$ cat config.mk
export PLATFORM = asap7
export DESIGN_NAME = sliding_window_3x3_flat
export DESIGN_NICKNAME = d
export VERILOG_FILES = /design/src/rtl/sliding_window_3x3_if.sv /design/src/rtl/sliding_window_3x3.sv /design/src/flat_wrapper.sv
export SDC_FILE = /design/constraint.sdc
export NUM_CORES = 1
export LEC_CHECK = 0
export ABC_AREA = 1
export BUFFER_PORTS_ARGS = -buffer_cell BUFx4_ASAP7_75t_R
export CORE_UTILIZATION = 39
export CORNER = TC
export DETAILED_ROUTE_END_ITERATION = 8
export PLACE_DENSITY_LB_ADDON = 0.1
export SETUP_SLACK_MARGIN = 5.0
export SYNTH_ARGS = -nofsm -noshare
export SYNTH_HDL_FRONTEND = slang
export SYNTH_SLANG_ARGS = --single-unit
$ cat constraint.sdc
# times in ps, capacitances in fF
create_clock -name clk -period 420 [get_ports clk]
set_input_delay 63 -clock clk [delete_from_list [all_inputs] [get_ports clk]]
set_output_delay 63 -clock clk [all_outputs]
set_load 5 [all_outputs]
$ cat src/rtl/sliding_window_3x3_if.sv
// Pixel-stream in, 3x3 window out. The master is the pixel source and window consumer.
// The slave is the window generator.
interface sliding_window_3x3_if;
    logic       pix_valid;
    logic [7:0] pix_in;
    logic       sof;
    logic       win_valid;
    logic [7:0] sw_pixels1;
    logic [7:0] sw_pixels2;
    logic [7:0] sw_pixels3;
    logic [7:0] sw_pixels4;
    logic [7:0] sw_pixels5;
    logic [7:0] sw_pixels6;
    logic [7:0] sw_pixels7;
    logic [7:0] sw_pixels8;
    logic [7:0] sw_pixels9;
    logic       frame_done;

    modport master (
        output pix_valid, pix_in, sof,
        input  win_valid, frame_done,
        input  sw_pixels1, sw_pixels2, sw_pixels3,
        input  sw_pixels4, sw_pixels5, sw_pixels6,
        input  sw_pixels7, sw_pixels8, sw_pixels9
    );

    modport slave (
        input  pix_valid, pix_in, sof,
        output win_valid, frame_done,
        output sw_pixels1, sw_pixels2, sw_pixels3,
        output sw_pixels4, sw_pixels5, sw_pixels6,
        output sw_pixels7, sw_pixels8, sw_pixels9
    );
endinterface

$ cat src/rtl/sliding_window_3x3.sv
// Raster pixel stream to 3x3 neighbourhood, using two line buffers and a register window.
// Only windows that lie fully inside the frame are flagged valid. The window is updated one clock after its newest pixel.
module sliding_window_3x3 #(
    parameter int IMG_WIDTH  = 64,
    parameter int IMG_HEIGHT = 64
) (
    input  logic                 clk,
    input  logic                 rst,
    sliding_window_3x3_if.slave  win_if
);
    localparam int CW = $clog2(IMG_WIDTH);
    localparam int RW = $clog2(IMG_HEIGHT);
    localparam logic [CW-1:0] COL_LAST = CW'(IMG_WIDTH - 1);
    localparam logic [RW-1:0] ROW_LAST = RW'(IMG_HEIGHT - 1);

    typedef enum logic {WAIT_SOF, ACTIVE} state_e;

    state_e        state_q, state_d;
    logic [CW-1:0] col_q, col_d, cur_col;
    logic [RW-1:0] row_q, row_d, cur_row;
    logic          win_valid_q, win_valid_d;
    logic          frame_done_q, frame_done_d;
    logic          accept, col_last, row_last;
    logic [7:0]    lb_a_rd, lb_b_rd;

    logic [7:0] win_q [9];
    logic [7:0] lb_a_q [IMG_WIDTH];
    logic [7:0] lb_b_q [IMG_WIDTH];

    // A sof pixel is always pixel (0,0), even when it arrives in the middle of a frame.
    always_comb begin
        // NOTE: every signal assigned here gets a default first, so no latch is inferred.
        state_d      = state_q;
        col_d        = col_q;
        row_d        = row_q;
        accept       = win_if.pix_valid && (win_if.sof || state_q == ACTIVE);
        cur_col      = win_if.sof ? '0 : col_q;
        cur_row      = win_if.sof ? '0 : row_q;
        col_last     = (cur_col == COL_LAST);
        row_last     = (cur_row == ROW_LAST);
        lb_a_rd      = lb_a_q[cur_col];
        lb_b_rd      = lb_b_q[cur_col];
        win_valid_d  = accept && (cur_row >= RW'(2)) && (cur_col >= CW'(2));
        frame_done_d = accept && col_last && row_last;

        if (accept) begin
            state_d = ACTIVE;
            if (!col_last) begin
                col_d = cur_col + CW'(1);
                row_d = cur_row;
            end else begin
                col_d = '0;
                if (row_last) begin
                    row_d   = '0;
                    state_d = WAIT_SOF;
                end else begin
                    row_d = cur_row + RW'(1);
                end
            end
        end
    end

    // NOTE: sequential state uses non-blocking assignments so every register samples pre-edge values.
    always_ff @(posedge clk) begin
        if (rst) begin
            state_q      <= WAIT_SOF;
            col_q        <= '0;
            row_q        <= '0;
            win_valid_q  <= 1'b0;
            frame_done_q <= 1'b0;
            for (int i = 0; i < 9; i++) win_q[i] <= '0;
        end else begin
            state_q      <= state_d;
            col_q        <= col_d;
            row_q        <= row_d;
            win_valid_q  <= win_valid_d;
            frame_done_q <= frame_done_d;
            if (accept) begin
                win_q[0] <= win_q[1];
                win_q[1] <= win_q[2];
                win_q[2] <= lb_b_rd;
                win_q[3] <= win_q[4];
                win_q[4] <= win_q[5];
                win_q[5] <= lb_a_rd;
                win_q[6] <= win_q[7];
                win_q[7] <= win_q[8];
                win_q[8] <= win_if.pix_in;
            end
        end
    end

    // NOTE: the line buffers have no reset. Stale contents never reach a window that is flagged valid.
    always_ff @(posedge clk) begin
        if (accept) begin
            lb_b_q[cur_col] <= lb_a_rd;
            lb_a_q[cur_col] <= win_if.pix_in;
        end
    end

    assign win_if.win_valid  = win_valid_q;
    assign win_if.frame_done = frame_done_q;
    assign win_if.sw_pixels1 = win_q[0];
    assign win_if.sw_pixels2 = win_q[1];
    assign win_if.sw_pixels3 = win_q[2];
    assign win_if.sw_pixels4 = win_q[3];
    assign win_if.sw_pixels5 = win_q[4];
    assign win_if.sw_pixels6 = win_q[5];
    assign win_if.sw_pixels7 = win_q[6];
    assign win_if.sw_pixels8 = win_q[7];
    assign win_if.sw_pixels9 = win_q[8];
endmodule

$ cat src/flat_wrapper.sv
// flat-port wrapper written by rule: the top's interface ports become plain ports
module sliding_window_3x3_flat 
#(
    parameter int IMG_WIDTH  = 64,
    parameter int IMG_HEIGHT = 64
)
  (clk, rst, win_if_pix_valid, win_if_pix_in, win_if_sof, win_if_win_valid, win_if_frame_done, win_if_sw_pixels1, win_if_sw_pixels2, win_if_sw_pixels3, win_if_sw_pixels4, win_if_sw_pixels5, win_if_sw_pixels6, win_if_sw_pixels7, win_if_sw_pixels8, win_if_sw_pixels9);
  sliding_window_3x3_if win_if_i ();
  input  logic clk;
  input  logic rst;
  input wire logic [$bits(win_if_i.pix_valid)-1:0] win_if_pix_valid;
  input wire logic [$bits(win_if_i.pix_in)-1:0] win_if_pix_in;
  input wire logic [$bits(win_if_i.sof)-1:0] win_if_sof;
  output wire logic [$bits(win_if_i.win_valid)-1:0] win_if_win_valid;
  output wire logic [$bits(win_if_i.frame_done)-1:0] win_if_frame_done;
  output wire logic [$bits(win_if_i.sw_pixels1)-1:0] win_if_sw_pixels1;
  output wire logic [$bits(win_if_i.sw_pixels2)-1:0] win_if_sw_pixels2;
  output wire logic [$bits(win_if_i.sw_pixels3)-1:0] win_if_sw_pixels3;
  output wire logic [$bits(win_if_i.sw_pixels4)-1:0] win_if_sw_pixels4;
  output wire logic [$bits(win_if_i.sw_pixels5)-1:0] win_if_sw_pixels5;
  output wire logic [$bits(win_if_i.sw_pixels6)-1:0] win_if_sw_pixels6;
  output wire logic [$bits(win_if_i.sw_pixels7)-1:0] win_if_sw_pixels7;
  output wire logic [$bits(win_if_i.sw_pixels8)-1:0] win_if_sw_pixels8;
  output wire logic [$bits(win_if_i.sw_pixels9)-1:0] win_if_sw_pixels9;
  assign win_if_i.pix_valid = win_if_pix_valid;
  assign win_if_i.pix_in = win_if_pix_in;
  assign win_if_i.sof = win_if_sof;
  assign win_if_win_valid = win_if_i.win_valid;
  assign win_if_frame_done = win_if_i.frame_done;
  assign win_if_sw_pixels1 = win_if_i.sw_pixels1;
  assign win_if_sw_pixels2 = win_if_i.sw_pixels2;
  assign win_if_sw_pixels3 = win_if_i.sw_pixels3;
  assign win_if_sw_pixels4 = win_if_i.sw_pixels4;
  assign win_if_sw_pixels5 = win_if_i.sw_pixels5;
  assign win_if_sw_pixels6 = win_if_i.sw_pixels6;
  assign win_if_sw_pixels7 = win_if_i.sw_pixels7;
  assign win_if_sw_pixels8 = win_if_i.sw_pixels8;
  assign win_if_sw_pixels9 = win_if_i.sw_pixels9;
  sliding_window_3x3 #(.IMG_WIDTH(IMG_WIDTH), .IMG_HEIGHT(IMG_HEIGHT)) u_core (.clk(clk), .rst(rst), .win_if(win_if_i));
endmodule
Yosys cells after proc, flatten, opt, wreduce, memory -nomap -nowiden

Memories as Yosys holds them, arrays and structs flattened.
Index checks and enable logic that the tools add are counted.

Register bits: 15
Bits in writable memories: 1096
Input port bits: 12
Output and inout bits: 74
Memories: 3

Add/sub/neg operators: 2
Order comparisons: 2
Equal/unequal tests: 2
Mux-type cells: 22
Bitwise operators: 9
Reductions and logical operators: 6

Memory list:

| memory        | words | bits a word | read ports | clocked after memory_dff | wr ports | line                     | RTL |
|---|---|---|---|---|---|---|---|
| u_core.lb_a_q | 64    | 8           | 1          | 0                        | 1        | sliding_window_3x3.sv:27 | `logic [7:0] lb_a_q [IMG_WIDTH];` |
| u_core.lb_b_q | 64    | 8           | 1          | 0                        | 1        | sliding_window_3x3.sv:28 | `logic [7:0] lb_b_q [IMG_WIDTH];` |
| u_core.win_q  | 9     | 8           | 9          | 0                        | 9        | sliding_window_3x3.sv:26 | `logic [7:0] win_q [9];` |

Operators with widths:

| operator                                             | number |
|---|---|
| two-way mux 8 bit                                    | 9 |
| two-way mux 6 bit                                    | 5 |
| adder 6 x 1 -> 6 bit (second input constant)         | 2 |
| == test 6 bit (second input constant)                | 2 |
| >= comparator 6 x 2 -> 1 bit (second input constant) | 2 |
| OR 1 bit                                             | 9 |
| two-way mux 1 bit                                    | 8 |
| logical AND 1 bit                                    | 5 |
| logical OR 1 bit                                     | 1 |

Depth between registers and ports, before layout

Depth after elaboration: 6
Depth in mapped cells: 15

Least setup slack after synthesis

No wires, ideal clock.

Kind: in2reg
Start: input win_if_sof
End: memory u_core.lb_b_q[4][4]
Library setup time: 21.1 ps
Data arrival time: 335.8 ps
Data required time: 398.9 ps
Setup slack: 63.1 ps
Cell stages on the path: 14
Path buffers: 6
Cell sequence: BUFx6f > BUFx12f > INVx4 > NAND2x2 > BUFx6f > INVx2 > BUFx6f > OAI21x1 > OAI21x1 > NOR2x1 > NOR2x1 > BUFx6f > BUFx12f > AOI21x1

Longest elaborated chain between the ends: 4

Ends and longest elaborated chain:

| element                                                                     | line                     | RTL |
|---|---|---|
| start, declared                                                             | flat_wrapper.sv:13       | `input wire logic [$bits(win_if_i.sof)-1:0] win_if_sof;` |
| parallel branches: the longest is 4 deep, another holds memory (64 x 8 bit) | --                       |  |
| end, declared                                                               | sliding_window_3x3.sv:28 |  |

Several ways; the timed one is not identified.

==> flow_metrics.py <==
metrics = {
    "grt": {
        "grt_pass1_vias": 49594,
        "grt_pass1_wl_mm": 32.03,
        "grt_start_max_net_pins": 56,
        "grt_overflow_total": 0,
        "grt_usage_pct": 11.34,
    },
    "worst_setup_path": {
        "path_cells": "NOR2x2 > BUFx12f > BUFx12f > BUFx6f > AND2x2 > OAI21x1 > OAI21x1 > OAI21x1 > OAI21x1 > NOR2x2 > NOR2x1 > BUFx6f > BUFx12f > OAI21x1",
        "worst-path-buf-inv": 5,
        "cp.arrival_ps": 511,
        "cpMaxStageDelayCell": "DFFHQNx3",
        "rr_endpoint": "u_core.win_q[0][42]",
        "worstPathMaxFanout": 10,
        "reg2regPathDepth": 14,
        "cp_top_family": "buffers and inverters",
        "slowest_delay_ps": 73,
        "critPathLaunchType": "flip-flop",
        "ff2ff_setup_slack_ps": -16,
        "critPathKind": "reg -> reg",
        "required_ps": 495,
        "reg2reg_from": "u_core.col_q[0]",
        "cp-end-kind": "flip-flop",
        "path_common_cell": "OAI21x1",
    },
    "hold_path": {
        "hold_depth": 2,
        "hp-start": "win_if_pix_in[0]",
        "min_delay_worst_endpoint": "u_core.lb_a_q[47][0]",
        "hp-class": "in -> reg",
    },
    "sta": {
        "holdWs_ps": 25.01,
        "fmax_mhz": 2292,
        "maxSlewHeadroom_pct": 29.89,
        "hold_viol_final": 0,
        "slew_viol_final": 0,
        "fin_worst_skew_ps": 11.99,
        "fin_crit_sh_pct": 103.9,
        "grt_setup_unrepaired": "yes",
        "setup_viol": 272,
        "period_needed_ps": 436.2,
        "finalWorstSetupSlack_ps": -16.22,
        "tightest_slew_ps": 224.3,
    },
    "pwr": {
        "switchingPower_w": 0.001774,
        "p_int_w": 0.005483,
        "pwr-share-comb_pct": 12.3,
        "p_leak_nw": 995.7,
        "p_seq_share_pct": 44.8,
        "p_total_w": 0.007257,
        "sw_frac_of_total_pct": 24.44,
        "p_per_area_nw_per_um2": 7879,
        "p_clk_share_pct": 42.9,
        "ir_worst_vdd_mv": 4.492,
    },
    "placement": {
        "gp_congestion": 0.5755,
        "placed_cell_area_um2": 873.2,
        "post-place-ws_ps": -53.71,
        "dp_hpwl_mm": 15.96,
        "io_buffers": 85,
    },
    "routing": {
        "ant_nets": 0,
        "wl_m2_mm": 9.861,
        "viasPerCell": 7.841,
        "route.m3.wl_mm": 11.13,
        "firstDrtPassIters": 4,
        "drt-initial-drc-count": 934,
        "m4_length_mm": 1.275,
        "totalWireLength_mm": 22.53,
        "route.detailed.drc": 0,
        "wl_per_cell_um": 3.123,
        "vias": 56564,
    },
    "floorplanning": {
        "initial_core_util_pct": 39.23,
        "core_area_um2": 2114,
        "fp-row-count": 170,
        "die_h_um": 48.12,
        "die_x_um": 48.12,
        "ios": 86,
        "dieArea_um2": 2315,
    },
    "synth": {
        "synth_top_cells_by_count": "DFFHQNx1, AO21x1, NOR2x1",
        "ys.flop_type": "DFFHQNx1",
        "synthCells": 6475,
        "synth.distinct_cells": 36,
        "ys_seq_area_share_pct": 39.06,
        "syn_area_per_cell_um2": 0.1281,
        "synth_top_area_share_pct": 39.06,
        "ys_ff_latch": 1111,
        "yosysTopAreaCell": "DFFHQNx1",
        "yosysMostFrequentCell": "DFFHQNx1",
        "syn-num-nets": 6487,
        "ys_top_cells_by_area": "DFFHQNx1, AO21x1, NOR2x1",
        "ys.warnings.count": 1,
        "syn_area_um2": 829.5,
        "async_flop_share_pct": 0,
    },
    "cts": {
        "cts_max_level": 3,
        "clk_pin_slew_ps": 16,
        "clk_path_buf_depth": 3,
        "clk_latency_ps": 99,
        "cts_sinks": 1111,
        "cts_root_buf": "BUFx16f",
        "cts_buffers": 68,
        "cts_tree": "done",
    },
    "cells_and_area": {
        "final_area_um2": 921.1,
        "multiInputGateArea_um2": 434.6,
        "seq_area_um2": 324.0,
        "nets": 6749,
        "postLayoutCoreUtil_pct": 43.57,
        "nFillCells": 10587,
        "diodes": 0,
        "drive_gt1_share_pct": 21.43,
        "syn2layout_area_growth_pct": 11.04,
    },
    "outcome": {
        "status": "finished, violations left",
        "violations": "negative setup slack",
    },
    "run": {
        "drv_cap": 0,
    },
}
[routing by layer]
layer	GRT usage [%]	share of wire (%)
M2	28.42	44
M3	23.53	49
M4	1.670	5.7
M5	1.299	1.2
M6	0	0
M7	0	0
[sequential cells by signal (all words and copies together), names as in the netlist]
| name | count |
|---|---|
| u_core.win_q | 72 |
| u_core.lb_a_q | 512 |
| u_core.lb_b_q | 512 |
| u_core.col_q | 6 |
| u_core.win_if.frame_done | 1 |
| u_core.state_q | 1 |
| u_core.win_if.win_valid | 1 |
| u_core.row_q | 6 |
[kinds of logic after synthesis]
family | Yosys count | share of synthesized area [%]
AO/OA/AOI/OAI | 2257 | 29.71
AND/OR/NAND/NOR | 2054 | 22.54
buffers and inverters | 1053 | 8.694
flip-flops | 1111 | 39.06
[what timing repair did]
| item | 4_1_cts | 5_1_grt |
|---|---|---|
| endpoints found under the hold margin | 1 | 0 |
| pin swaps | 17 | 41 |
| resized for setup | 50 | 77 |
| setup buffers | 1 | 21 |
| endpoints found under the setup margin | 481 | 564 |
| hold buffers | 2 | 0 |
| cloned | 2 | 8 |
[power by group through the flow]
stage | clock network [W] | logic (W) | registers, W
finish | 0.00311 | 0.000894 | 0.00325
global route | 0.00323 | 0.000931 | 0.00324
CTS | 0.00314 | 0.000850 | 0.00325
global placement | 0 | 0.000828 | 0.00335
detailed placement | 0 | 0.000830 | 0.00335
floorplan | 0 | 0.000619 | 0.00335
[cells in the final DEF, fill, tap and decap left out, drive strengths merged]
cell / instances
BUF: 868
AO22: 57
AO32: 4
OA22: 1
DFFHQN: 1111
AO21: 884
NAND3: 45
OA211: 1
OR3: 23
NOR3: 19
AND2: 457
AOI21: 550
OA21: 27
AOI211: 110
INV: 498
OAI21: 599
OR2: 31
OR4: 2
AOI221: 24
NAND2: 439
AND3: 163
AND4: 1
NOR2: 874
[worst register-to-register path, stage delays in order, from the launching register on]
cell      delay, ps
DFFHQNx3         73
NOR2x2           26
BUFx12f          26
BUFx12f          45
BUFx6f           19
AND2x2           20
OAI21x1          13
OAI21x1          14
OAI21x1          23
OAI21x1          25
NOR2x2           27
NOR2x1           22
BUFx6f           27
BUFx12f          39
OAI21x1          18
[worst max-delay path by stage]
stage                         start                    to  slack, ps  cells after the start
floorplan                win_if_sof   u_core.lb_b_q[4][4]         63                     14
global placement         win_if_sof  u_core.lb_b_q[40][4]        -55                     11
detailed placement       win_if_sof  u_core.lb_b_q[40][1]        -54                     11
CTS                 u_core.col_q[0]   u_core.win_q[0][40]       -0.9                     14
global route        u_core.col_q[0]  u_core.lb_b_q[29][0]        -24                     13
finish              u_core.col_q[0]   u_core.win_q[0][42]        -16                     14
[per-stage QoR]
step / TNS [ps] / instances
6_report: -1634 / 7214
5_1_grt: -7171 / 7214
4_1_cts: -1.207 / 7185
3_5_place_dp: -30479 / 7059
3_3_place_gp: -30537 / 7059
2_1_floorplan: 0 / 6475
[cell type report]
cell class	count	share of cell area, %
tap	426	1.349
multi-input combinational	4311	47.18
sequential	1111	35.18
clock inverter	8	0.08231
timing repair buffer	755	9.855
clock buffer	113	3.967
inverter	490	2.387
(Power assumes the default switching activity.)
